**src/rtl/rx_frame_pkg.sv**
```systemverilog
`default_nettype none
// +--------------------------------------------------------------------+
// | rx_frame_pkg : states and field offsets for rx_frame_writer   rev 1.0|
// +--------------------------------------------------------------------+
package rx_frame_pkg;

  typedef enum logic [2:0] {
    ST_IDLE = 3'd0,
    ST_DATA = 3'd1,
    ST_HDR  = 3'd2,
    ST_PUB  = 3'd3,
    ST_DROP = 3'd4
  } state_t;

  localparam int HDR_TS_LSB  = 0;
  localparam int HDR_BC_LSB  = 32;
  localparam int HDR_SRC_LSB = 48;
  localparam int HDR_DST_LSB = 56;

  localparam int TU_BC_LSB   = 0;
  localparam int TU_SRC_LSB  = 16;
  localparam int TU_DST_LSB  = 24;
  localparam int TU_BAD_BIT  = 32;

  function automatic logic [63:0] build_header(
    input logic [7:0]  dst,
    input logic [7:0]  src,
    input logic [15:0] bc,
    input logic [31:0] ts
  );
    logic [63:0] h;
    h = '0;
    h[HDR_DST_LSB +: 8]  = dst;
    h[HDR_SRC_LSB +: 8]  = src;
    h[HDR_BC_LSB  +: 16] = bc;
    h[HDR_TS_LSB  +: 32] = ts;
    return h;
  endfunction

endpackage
`default_nettype wire

```
**src/rtl/rx_rdptr_sync.sv**
```systemverilog
`default_nettype none
// +--------------------------------------------------------------------+
// | rx_rdptr_sync : strobe-qualified consumer pointer capture     rev 1.0|
// +--------------------------------------------------------------------+
module rx_rdptr_sync #(
  parameter int ADDR_W = 15
) (
  input  logic              clk,
  input  logic              reset_n,
  input  logic              rd_addr_updated,
  input  logic [ADDR_W-1:0] commited_rd_address,
  output logic [ADDR_W-1:0] rd_sync
);

  logic [1:0]        upd_sync;
  logic [ADDR_W-1:0] addr_q;

  // The strobe gets one more stage than the bus, so the bus copy has settled when it is used.
  always_ff @(posedge clk) begin
    if (!reset_n) begin
      upd_sync <= '0;
      addr_q   <= '0;
      rd_sync  <= '0;
    end else begin
      upd_sync <= {upd_sync[0], rd_addr_updated};
      addr_q   <= commited_rd_address;
      if (upd_sync[1]) begin
        rd_sync <= addr_q;
      end
    end
  end

endmodule
`default_nettype wire

```
**src/rtl/rx_frame_writer.sv**
```systemverilog
`default_nettype none
// +--------------------------------------------------------------------+
// | rx_frame_writer : AXI-S Rx frames into buffer RAM, header + commit rev 1.0|
// +--------------------------------------------------------------------+
module rx_frame_writer
  import rx_frame_pkg::*;
#(
  parameter int ADDR_W          = 15,
  parameter int MAX_FRAME_WORDS = 1200
) (
  input  logic              clk,
  input  logic              reset_n,
  input  logic [63:0]       s_axis_tdata,
  input  logic [7:0]        s_axis_tstrb,
  input  logic [127:0]      s_axis_tuser,
  input  logic              s_axis_tvalid,
  input  logic              s_axis_tlast,
  output logic              s_axis_tready,
  output logic [ADDR_W-1:0] wr_addr,
  output logic [63:0]       wr_data,
  output logic              wr_en,
  output logic [ADDR_W-1:0] commited_wr_address,
  input  logic              rd_addr_updated,
  input  logic [ADDR_W-1:0] commited_rd_address,
  output logic [31:0]       committed_frames,
  output logic [31:0]       dropped_frames
);

  localparam int                BEAT_W    = $clog2(MAX_FRAME_WORDS + 1);
  localparam logic [BEAT_W-1:0] MAX_BEATS = BEAT_W'(MAX_FRAME_WORDS);
  localparam logic [31:0]       RESERVE   = 32'(MAX_FRAME_WORDS + 1);
  localparam logic [ADDR_W-1:0] ONE       = ADDR_W'(1);

  state_t            state, state_nxt;
  logic [ADDR_W-1:0] aux_addr;
  logic [ADDR_W-1:0] rd_sync;
  logic [ADDR_W-1:0] used, free;
  logic              no_space;
  logic [BEAT_W-1:0] beats;
  logic [31:0]       ts_cnt, ts_frame;
  logic [15:0]       hdr_bc;
  logic [7:0]        hdr_src, hdr_dst;

  logic do_write, do_sof, do_rewind, do_latch, do_drop, do_hdr, do_pub, eof_chk;
  logic unused_bits;

  assign unused_bits = ^{s_axis_tstrb, s_axis_tuser[127:TU_BAD_BIT+1]};

  rx_rdptr_sync #(
    .ADDR_W(ADDR_W)
  ) u_rdptr_sync (
    .clk                 (clk),
    .reset_n             (reset_n),
    .rd_addr_updated     (rd_addr_updated),
    .commited_rd_address (commited_rd_address),
    .rd_sync             (rd_sync)
  );

  // Bitwise inverse of used is exactly 2^ADDR_W - 1 - used.
  assign used     = aux_addr - rd_sync;
  assign free     = ~used;
  assign no_space = ({{(32-ADDR_W){1'b0}}, free} < RESERVE);

  assign s_axis_tready = (state != ST_HDR) && (state != ST_PUB);

  always_comb begin
    state_nxt = state;
    do_write  = 1'b0;
    do_sof    = 1'b0;
    do_rewind = 1'b0;
    do_latch  = 1'b0;
    do_drop   = 1'b0;
    do_hdr    = 1'b0;
    do_pub    = 1'b0;
    eof_chk   = 1'b0;
    unique case (state)
      ST_IDLE: begin
        if (s_axis_tvalid) begin
          if (no_space) begin
            if (s_axis_tlast) do_drop = 1'b1;
            else              state_nxt = ST_DROP;
          end else begin
            do_write  = 1'b1;
            do_sof    = 1'b1;
            eof_chk   = s_axis_tlast;
            state_nxt = ST_DATA;
          end
        end
      end
      ST_DATA: begin
        if (s_axis_tvalid) begin
          if (beats == MAX_BEATS) begin
            do_rewind = 1'b1;
            if (s_axis_tlast) begin
              do_drop   = 1'b1;
              state_nxt = ST_IDLE;
            end else begin
              state_nxt = ST_DROP;
            end
          end else begin
            do_write = 1'b1;
            eof_chk  = s_axis_tlast;
          end
        end
      end
      ST_HDR: begin
        do_hdr    = 1'b1;
        state_nxt = ST_PUB;
      end
      ST_PUB: begin
        do_pub    = 1'b1;
        state_nxt = ST_IDLE;
      end
      ST_DROP: begin
        if (s_axis_tvalid && s_axis_tlast) begin
          do_drop   = 1'b1;
          state_nxt = ST_IDLE;
        end
      end
      default: state_nxt = ST_IDLE;
    endcase
    if (eof_chk) begin
      if (s_axis_tuser[TU_BAD_BIT]) begin
        do_rewind = 1'b1;
        do_drop   = 1'b1;
        state_nxt = ST_IDLE;
      end else begin
        do_latch  = 1'b1;
        state_nxt = ST_HDR;
      end
    end
  end

  always_ff @(posedge clk) begin
    if (!reset_n) begin
      state               <= ST_IDLE;
      aux_addr            <= ONE;
      commited_wr_address <= '0;
      beats               <= '0;
      ts_cnt              <= '0;
      ts_frame            <= '0;
      hdr_bc              <= '0;
      hdr_src             <= '0;
      hdr_dst             <= '0;
      wr_en               <= 1'b0;
      wr_addr             <= '0;
      wr_data             <= '0;
      committed_frames    <= '0;
      dropped_frames      <= '0;
    end else begin
      state  <= state_nxt;
      ts_cnt <= ts_cnt + 32'd1;
      wr_en  <= do_write | do_hdr;
      if (do_hdr) begin
        wr_addr <= commited_wr_address;
        wr_data <= build_header(hdr_dst, hdr_src, hdr_bc, ts_frame);
      end else if (do_write) begin
        wr_addr <= aux_addr;
        wr_data <= s_axis_tdata;
      end
      // A rewind wins over the increment of a same-cycle write (bad single-beat frame).
      if (do_rewind) begin
        aux_addr <= commited_wr_address + ONE;
      end else if (do_write || do_pub) begin
        aux_addr <= aux_addr + ONE;
      end
      if (do_pub) begin
        commited_wr_address <= aux_addr;
        committed_frames    <= committed_frames + 32'd1;
      end
      if (do_drop) begin
        dropped_frames <= dropped_frames + 32'd1;
      end
      if (do_sof) begin
        beats    <= BEAT_W'(1);
        ts_frame <= ts_cnt;
      end else if (do_write) begin
        beats <= beats + BEAT_W'(1);
      end
      if (do_latch) begin
        hdr_bc  <= s_axis_tuser[TU_BC_LSB  +: 16];
        hdr_src <= s_axis_tuser[TU_SRC_LSB +: 8];
        hdr_dst <= s_axis_tuser[TU_DST_LSB +: 8];
      end
    end
  end

endmodule
`default_nettype wire

```
**config.mk**
```make
export PLATFORM = ihp-sg13g2
export DESIGN_NAME = rx_frame_writer
export DESIGN_NICKNAME = d
export VERILOG_FILES = /design/src/rtl/rx_frame_pkg.sv /design/src/rtl/rx_rdptr_sync.sv /design/src/rtl/rx_frame_writer.sv
export SDC_FILE = /design/constraint.sdc
export NUM_CORES = 1
export LEC_CHECK = 0
export ABC_CLOCK_PERIOD_IN_PS = 2500
export BUFFER_PORTS_ARGS = -buffer_cell sg13g2_buf_4
export CAP_MARGIN = 0
export CORE_MARGIN = 20
export CORE_UTILIZATION = 45
export CTS_BUF_LIST = sg13g2_buf_8
export DETAILED_ROUTE_END_ITERATION = 8
export PLACE_DENSITY = 0.73
export SETUP_SLACK_MARGIN = 0.02
export SYNTH_ARGS = -nofsm -noshare
export SYNTH_HDL_FRONTEND = slang
export SYNTH_SLANG_ARGS = --single-unit
```
**constraint.sdc**
```tcl
create_clock -name clk -period 2.5 [get_ports clk]
set_clock_uncertainty 0.1 [all_clocks]
set_input_delay 0.125 -clock clk [delete_from_list [all_inputs] [get_ports clk]]
set_output_delay 0.125 -clock clk [all_outputs]
set_load 0.02 [all_outputs]
```
==> reports/results.ini, run 1 <==
[outcome]
outcome = completed

[grt]
use_metal3_pct = 15.99
use_metal4_pct = 0.06776
grt_pass1_wl_um = 99570
grt_max_degree = 9
grt_pass1_vias = 14750
grt_busiest_layer = Metal2
antenna_found_initial = 0
grt_use_metal2_pct = 21.77
grt_util_all_layers_pct = 9.318
grt_overflow_total = 0

[route]
avgViaCountPerCell = 5.541
drc = 0
dr.pass1.iters = 7
wl_per_cell_um = 24.90
drt-initial-drc-count = 838
vias = 14485
drtAntennaViolNets = 0
drt-total-wl_um = 65080

[worst_setup_path]
worst_setup_path_start_kind = flip-flop
required_ps = 2550
worstPathArrival_ps = 2550
crit_type = reg2reg
crit_path_max_fanout = 8
cp-end-kind = flip-flop

[layout]
syn_to_final_growth_pct = 33.33
drive_above_1_share_pct = 17.90
antenna_cells = 0
finish.utilization_pct = 60.87
nNetsFinal = 2834

[timing]
slew_viol_final = 0
min_period_ps = 2494
slew-limit-headroom_pct = 83.75
worst_pin_slew_ps = 407.5
period_share_pct = 99.77
hold_violations = 0
max_freq_ghz = 0.4009
setup-violations-final = 0
rsz0062_at_grt = yes
tns_ps = 0
drv_fanout = 0

[clocking]
path_clk_slew_ps = 40
clkLatencyLatePin_ps = 290
htree_levels = 3
clock_path_buffers = 3
numCtsBuffers = 49
cts_tree = done
cts.root.buffer_cell = buf_8
cts.sinks = 316

[floorplan]
die_h_um = 296.6
fp.coreArea_um2 = 64920
die_area_um2 = 87990
die_x_um = 296.6
fp-row-count = 67
io_pins = 380
initial_core_util_pct = 45.65
nWellTaps = 0

[synth]
ys_warn_count = 1
synth_area_um2 = 29640
synth_area_per_cell_um2 = 16.48
synthCells = 1798
ys.flop_type = dfrbpq_1
ys_ff_latch = 316
yosysUniqueCellTypes = 38
yosysSeqAreaShare_pct = 52.23

[placement]
hpwl_um = 52070
gp_congestion = 0.5928
portBuffers = 276

[power_and_ir_drop]
ir_worst_vdd_mv = 7.040
power_leakage_nw = 1858
power_density_nw_per_um2 = 282.6

[hold_path]
min_path_type = in2reg

[run]
cap_viol_max_count = 0

## Yosys cell counts, types with 2 or more instances
| cell type | count | area (µm²) |
|---|---|---|
| a22oi_1 | 3 | 32.55 |
| nor4_1 | 17 | 185.1 |
| nand3_1 | 52 | 471.7 |
| or4_1 | 5 | 72.58 |
| and3_1 | 12 | 152.4 |
| inv_1 | 48 | 261.3 |
| nand2b_1 | 63 | 571.5 |
| nor4_2 | 2 | 43.55 |
| nor2b_1 | 21 | 190.5 |
| dfrbpq_1 | 316 | 15480 |
| a221oi_1 | 11 | 159.7 |
| nor2_1 | 133 | 965.3 |
| or2_1 | 3 | 27.22 |
| nand3b_1 | 8 | 101.6 |
| buf_4 | 3 | 43.55 |
| buf_2 | 39 | 353.8 |
| a21o_1 | 9 | 114.3 |
| and4_1 | 16 | 232.2 |
| a21oi_1 | 218 | 1978 |
| or3_1 | 75 | 952.6 |
| and2_1 | 58 | 526.2 |
| buf_8 | 2 | 47.17 |
| xnor2_1 | 68 | 987.0 |
| buf_1 | 117 | 849.1 |
| buf_16 | 2 | 90.72 |
| nor3_1 | 31 | 281.2 |
| o21ai_1 | 228 | 2068 |
| mux2_1 | 9 | 163.3 |
| nand2_1 | 135 | 979.8 |
| nor3_2 | 3 | 48.99 |
| xor2_1 | 56 | 812.9 |
| nand4_1 | 29 | 315.7 |
## report_power, final
part | switching, mW | internal [mW]
clock network | 1.25 | 1.48
logic | 0.660 | 0.606
registers | 0.0914 | 7.08
total | 2.00 | 9.17
## layer usage
layer,vias up,wire [µm]
Metal5,-,23
Metal4,6,1706
Metal3,297,30720
Metal2,6495,32630
Metal1,7687,-
## sequential cells by signal, summed over array words and instances, names as in the netlist, 11 cells and up
signal and flops:
commited_wr_address 15, ts_cnt 32, wr_data 64, dropped_frames 32
u_rdptr_sync.addr_q 15, aux_addr 15, hdr_bc 16, ts_frame 32
wr_addr 15, committed_frames 32, u_rdptr_sync.rd_sync 15, beats 11
## cells in the final DEF (no fill, tap or decap), drive strengths merged
cell         instances
nor2b               22
xor2                56
or4                  5
tiehi              316
nand4               29
nor4                19
mux2                 9
nand3               52
or2                  4
inv                 50
nand2              135
nand2b              63
o21ai              228
nor3                34
nor2               134
buf                613
dlygate4sd3         50
nand3b               8
or3                 75
and3                12
a21o                 9
xnor2               68
and2                58
a221oi              11
a21oi              218
a22oi                3
and4                17
dfrbpq             316
## worst paths after layout
kind	startpoint	endpoint	slack [ps]	cells after the start
worst max-delay path	aux_addr[2]	dropped_frames[25]	6	17
worst min-delay path	s_axis_tdata[0]	wr_data[0]	60	4
worst max register to register	aux_addr[2]	dropped_frames[25]	6	17
worst min register to register	u_rdptr_sync.upd_sync[0]	u_rdptr_sync.upd_sync[1]	170	1
## timing repair
action / in CTS / in global routing
hold buffers: 50 / 0
pin swaps: 6 / 40
gates resized for setup: 8 / 91
endpoints found under the setup margin: 51 / 209
setup buffers: 6 / 26
hold endpoints to repair: 54 / 0
## logic make-up (layout without fill, tap and decap cells)
logic type	count (synthesis)	after routing	share of synthesized area (%)
AOI/OAI and AO/OA	469	469	14.69
other	1	316	0.02449
muxes	9	9	0.5510
buffers and inverters	212	713	5.614
and+or+nand+nor	667	667	20.82
xor gates and xnor gates	124	124	6.073
DFF	316	316	52.23
## layout make-up
cell class | instances | area, µm²
clock buffer | 50 | 1179
clock inverter | 1 | 5.443
fill | 3282 | 25400
inverter | 49 | 279.4
multi-input combinational | 1269 | 12680
sequential | 316 | 15500
tie | 316 | 2293
timing repair buffer | 613 | 7581
## metrics by stage
stage | std cells | area, µm² | power (mW) | hold slack, ps | setup WS, ps
2_1_floorplan | 2113 | 31920 | 7.844 | 116.3 | 61.46
3_3_place_gp | 2482 | 36800 | 8.358 | 157.5 | -12.62
3_5_place_dp | 2482 | 36800 | 8.381 | 166.2 | -50.91
4_1_cts | 2589 | 38900 | 11.14 | 26.77 | 0.6217
5_1_grt | 2614 | 39510 | 11.50 | 25.66 | -100.5
6_report | 2614 | 39510 | 11.17 | 58.12 | 5.664
## critical path, cell delays in order, from the launching register on
cell      delay (ps)
dfrbpq_2         210
nor2b_2          140
nor3_2            60
a221oi_1         210
buf_1            120
a22oi_1           80
buf_2            110
o21ai_1          100
a21o_1           130
nand4_1          160
buf_1            120
o21ai_1          190
buf_8            150
nand3_1           80
buf_4            110
buf_1             70
or3_1            140
a21oi_2           70
Power figures use the tool's default switching activity.
==> run 2, diff against run 1 <==
--- a/config.mk
+++ b/config.mk
@@ -5,6 +5,7 @@
 export SDC_FILE = /design/constraint.sdc
 export NUM_CORES = 1
 export LEC_CHECK = 0
+export ABC_AREA = 1
 export ABC_CLOCK_PERIOD_IN_PS = 2500
 export BUFFER_PORTS_ARGS = -buffer_cell sg13g2_buf_4
 export CAP_MARGIN = 0
@@ -12,8 +13,8 @@
 export CORE_UTILIZATION = 45
 export CTS_BUF_LIST = sg13g2_buf_8
 export DETAILED_ROUTE_END_ITERATION = 8
-export PLACE_DENSITY = 0.73
-export SETUP_SLACK_MARGIN = 0.02
+export PLACE_DENSITY = 0.74
+export SETUP_SLACK_MARGIN = 0.15
 export SYNTH_ARGS = -nofsm -noshare
 export SYNTH_HDL_FRONTEND = slang
 export SYNTH_SLANG_ARGS = --single-unit
==> reports/results.ini, run 2 <==
[synth]
yosysTopAreaCell = dfrbpq_1
synthCells = 1763
synth_area_um2 = 27520
ys.flop_type = dfrbpq_1
yosysSeqAreaShare_pct = 56.25
synth.area.top_cells = dfrbpq_1 56%, o21ai_1 9.4%, a21oi_1 7.1%, nand2_1 4.3%, nor2_1 3.9%
ys_top_cells_by_count = 316 x dfrbpq_1, 284 x o21ai_1, 215 x a21oi_1
yosysMostFrequentCell = dfrbpq_1
ys_warn_count = 1
synth_area_per_cell_um2 = 15.61
ys_ff_latch = 316
yosysUniqueCellTypes = 31
synth_top_area_share_pct = 56.25

[timing]
slew_viol_final = 0
setup_ws_ps = -695.8
drv_fanout = 0
min_period_ps = 3196
rsz0062_at_grt = yes
period_share_pct = 127.8
hold_violations = 0
max_freq_ghz = 0.3129
worst_pin_slew_ps = 522.2
slew-limit-headroom_pct = 79.17
tns_ps = -66640
setup-violations-final = 223

[worst_setup_path]
crit_path_max_fanout = 7
cpMaxStageDelayCell = dfrbpq_2
critPathLaunch = aux_addr[1]
r2r_slack_ps = -700
r2r-start = aux_addr[1]
required_ps = 2560
crit_type = reg2reg
r2r-end = aux_addr[13]
critPathBufInv = 6
cp-end-kind = flip-flop
worst_setup_path_start_kind = flip-flop
critical_path.top_delay_family = simple AND/OR/NAND/NOR gates
r2r_cells = 33
slowest_delay_ps = 190
worstPathArrival_ps = 3250
crit_top_cell = nand2_2

[grt]
grt_pass1_wl_um = 104000
grt_util_all_layers_pct = 10.64
grt_pass1_vias = 15288
grt_overflow_total = 0
grt_max_degree = 9
antenna_found_initial = 0

[route]
dr.pass1.iters = 5
avgViaCountPerCell = 5.360
metal4_length_um = 3687
wl_per_cell_um = 25.06
route.metal3.wl_um = 31570
drt-total-wl_um = 74660
wl_metal2_um = 39410
vias = 15967
drc = 0
drtAntennaViolNets = 0
drt-initial-drc-count = 862

[layout]
antenna_cells = 0
nNetsFinal = 3200
final_common_cell = buf_1
drive_above_1_share_pct = 26.52
instances_no_fill = 2979
syn_to_final_growth_pct = 57.83
finish.utilization_pct = 72.77
largest_reg_flops = 64
regMostFlops = wr_data
layout_common_cells = 392 x buf_1, 316 x tiehi, 307 x dfrbpq_1
finalInstanceArea_um2 = 43440

[placement]
hpwl_um = 48920
portBuffers = 276
gp_congestion = 0.5634
dp.cells = 2603
place_area_um2 = 36110

[clocking]
cts_tree = done
cts.root.buffer_cell = buf_8
numCtsBuffers = 49
clkLatencyLatePin_ps = 290
htree_levels = 3
cts.sinks = 316
clock_path_buffers = 3
path_clk_slew_ps = 40

[hold_path]
whs_endpoint = hdr_dst[7]
hp-start = s_axis_tuser[31]
whs_path_depth = 3
min_path_type = in2reg

[floorplan]
initial_core_util_pct = 46.11
nWellTaps = 0
io_pins = 380
die_x_um = 287.3
die_area_um2 = 82540
fp-row-count = 64
fp.coreArea_um2 = 59690
die_h_um = 287.3

[outcome]
outcome = complete, but fails checks
violations = negative setup slack

[power_and_ir_drop]
power_leakage_nw = 1416
power_density_nw_per_um2 = 409.3
ir_worst_vdd_mv = 19.04

[run]
cap_viol_max_count = 0

-- run 2: changes by cell type in the layout (fill, tap and decap cells not counted), moves of 37 or more --
cell	previous run	this run
dlygate4sd3_1	50	111
nor2_2	3	40
inv_1	49	167
buf_1	204	392
inv_2	0	51
buf_8	74	115
xor2_1	56	5
nor3_2	6	55
nand2_2	8	83
and2_1	56	5
or3_1	75	0
o21ai_1	228	284
xnor2_1	68	25
-- run 2: logic make-up (layout without fill, tap and decap cells) --
kind of cell    after synthesis  count (layout)  synth area share [%]
buf+inv                     337            1238                 7.865
xor+xnor                     30              30                 1.582
compound gates              507             507                 16.78
other cells                   1             316               0.02637
flops                       316             316                 56.25
simple gates                572             572                 17.50
-- run 2: layout make-up --
cell class                 count  area [µm²]
clock buffer                  49        1156
multi-input combinational   1109       10660
clock inverter                 1       10.89
tie                          316        2293
inverter                     234        1468
fill                        2494       16250
sequential                   316       15500
timing repair buffer         954       12350
-- run 2: what timing repair did --
item | in CTS | in global routing
endpoints found under the setup margin | 182 | 251
resized for setup | 86 | 326
pin swaps | 39 | 98
hold endpoints to repair | 110 | 1
setup buffers | 127 | 88
hold buffers | 110 | 1
-- run 2: how the worst max path moves through the flow --
stage / cells after the start / slack, ps / endpoint
2_1_floorplan: 48 / -570 / committed_frames[31]
3_3_place_gp: 34 / -430 / aux_addr[14]
3_5_place_dp: 31 / -550 / aux_addr[14]
4_1_cts: 30 / -460 / aux_addr[14]
5_1_grt: 33 / -910 / aux_addr[13]
6_report: 33 / -700 / aux_addr[13]
-- run 2: layer usage --
| layer | up-vias | share of wire (%) | track usage (%) |
|---|---|---|---|
| Metal3 | 506 | 42 | 17.00 |
| Metal1 | 8174 | - | - |
| Metal4 | 0 | 4.9 | 0.4454 |
| Metal2 | 7287 | 53 | 26.07 |
| Metal5 | - | 0 | 0 |
-- run 2: worst register-to-register path: cells and delay by family (launching register included) --
kind | cells | stage delay, ps
XOR/XNOR | 1 | 110
AO/OA/AOI/OAI | 3 | 300
buffers and inverters | 6 | 500
AND/OR/NAND/NOR | 23 | 1870
flip-flops | 1 | 190
-- run 2: through the flow --
step                hold WS, ps  power [mW]  setup WS, ps
finish                    29.23       17.78        -695.8
global route              29.86       18.46        -913.5
CTS                       4.208       16.19        -463.7
detailed placement        147.7       13.20        -552.4
global placement          143.4       13.07        -430.5
floorplan                 108.1       10.95        -572.2
-- run 2: power breakdown --
group	switching, mW	internal, mW
sequential	0.456	8.28
combinational	2.96	3.37
clock	1.27	1.45
total	4.68	13.1
==> run 3, diff against run 2 <==
--- a/config.mk
+++ b/config.mk
@@ -10,10 +10,10 @@
 export BUFFER_PORTS_ARGS = -buffer_cell sg13g2_buf_4
 export CAP_MARGIN = 0
 export CORE_MARGIN = 20
-export CORE_UTILIZATION = 45
+export CORE_UTILIZATION = 35
 export CTS_BUF_LIST = sg13g2_buf_8
 export DETAILED_ROUTE_END_ITERATION = 8
-export PLACE_DENSITY = 0.74
+export PLACE_DENSITY = 0.6
 export SETUP_SLACK_MARGIN = 0.15
 export SYNTH_ARGS = -nofsm -noshare
 export SYNTH_HDL_FRONTEND = slang
==> reports/results.ini, run 3 (synthesized netlist as in run 2, its figures left out) <==
[route]
wl_metal2_um = 37860
drtAntennaViolNets = 0
route.metal3.wl_um = 33650
drc = 0
metal4_length_um = 1917
avgViaCountPerCell = 5.075
vias = 15701
drt-total-wl_um = 73430
dr.pass1.iters = 7
wl_per_cell_um = 23.73
drt-initial-drc-count = 709

[timing]
tns_ps = -35920
worst_pin_slew_ps = 262.1
hold_violations = 0
min_period_ps = 3151
hold_ws_ps = 161.7
slew-limit-headroom_pct = 89.55
slew_viol_final = 0
rsz0062_at_grt = yes
setup_ws_ps = -651.2
period_share_pct = 126.0
drv_fanout = 0
max_freq_ghz = 0.3173
setup-violations-final = 196

[grt]
grt_pass1_vias = 15801
grt_pass1_wl_um = 106300
grt_util_all_layers_pct = 8.720
grt_max_degree = 9
grt_overflow_total = 0
antenna_found_initial = 0

[worst_setup_path]
worstPathArrival_ps = 3220
cpMaxStageDelayCell = dfrbpq_1
crit_top_cell = nand2_2
critPathLaunch = state[1]
required_ps = 2570
crit_path_max_fanout = 2
r2r-start = state[1]
r2r_slack_ps = -650
worst_setup_path_start_kind = flip-flop
cp-end-kind = flip-flop
crit_type = reg2reg
slowest_delay_ps = 180

[layout]
drive_above_1_share_pct = 27.18
antenna_cells = 0
finish.utilization_pct = 58.51
regMostFlops = wr_data
nNetsFinal = 3313
final_common_cell = buf_1
syn_to_final_growth_pct = 64.18
largest_reg_flops = 64
layout_common_cells = 469 x buf_1, 316 x tiehi, 308 x dfrbpq_1
instances_no_fill = 3094

[power_and_ir_drop]
switching_share_pct = 25.51
p_sw_mw = 4.893
power_density_nw_per_um2 = 424.5
p_seq_share_pct = 45.4
power_frac_clock_pct = 14.3
p_comb_share_pct = 40.4
ir_worst_vdd_mv = 11.35
power_leakage_nw = 2384
p_int_mw = 14.28

[hold_path]
min_path_type = reg2reg
hp-start = u_rdptr_sync.upd_sync[0]

[placement]
portBuffers = 276
hpwl_um = 50590
gp_congestion = 0.5794
place_ws_ps = -490.6
dp.cells = 2635

[clocking]
clock_path_buffers = 3
numCtsBuffers = 49
path_clk_slew_ps = 30
cts.sinks = 316
cts_tree = done
cts.root.buffer_cell = buf_8
clkLatencyLatePin_ps = 300
htree_levels = 3

[floorplan]
die_x_um = 320.4
fp.coreArea_um2 = 77220
initial_core_util_pct = 35.64
die_area_um2 = 102700
fp-row-count = 73
die_h_um = 320.4
nWellTaps = 0
io_pins = 380

[run]
cap_viol_max_count = 0

[outcome]
violations = negative setup slack
outcome = complete, but fails checks

## run 3: area by class of cell
class,count,area [µm²]
fill,4035,32040
inverter,234,1459
tie,316,2293
clock inverter,3,18.14
multi-input combinational,1109,10740
sequential,316,15500
clock buffer,49,1156
timing repair buffer,1067,14030
## run 3: what timing repair did
| action | CTS | global route |
|---|---|---|
| setup buffers | 230 | 63 |
| pin swaps | 86 | 90 |
| hold buffers | 114 | 0 |
| gates resized for setup | 226 | 245 |
| endpoints found under the hold margin | 116 | 0 |
| endpoints found under the setup margin | 203 | 236 |
## run 3: layer usage
metal,GRT usage (%),vias up,share of wire [%]
Metal2,20.27,7016,52
Metal1,-,8386,-
Metal3,14.88,299,46
Metal5,0,-,0
Metal4,0.2578,0,2.6
## run 3: critical path: cells and delay by family, from the launching register on
family                 cells  cell delay (ps)
and+or+nand+nor           18             1080
DFF                        1              180
buffers and inverters     30             1640
## run 3: path summary, 6_finish.rpt
check,depth (start not counted),to
worst max-delay path,48,committed_frames[14]
worst min-delay path,2,u_rdptr_sync.upd_sync[1]
worst max register to register,48,committed_frames[14]
worst min register to register,2,u_rdptr_sync.upd_sync[1]
## run 3: metrics by stage
step	cell area (µm²)	power, mW
detailed placement	36360	13.30
finish	45180	19.18
global route	45180	19.95
floorplan	30050	10.95
global placement	36340	13.23
CTS	42960	18.15
## run 3: power groups by stage
stage | clock network, mW | logic (mW) | registers (mW)
6_report | 2.74 | 7.74 | 8.70
2_1_floorplan | 0 | 1.99 | 8.96
5_1_grt | 2.98 | 8.20 | 8.77
3_5_place_dp | 0 | 4.55 | 8.75
3_3_place_gp | 0 | 4.50 | 8.73
4_1_cts | 2.80 | 6.66 | 8.69
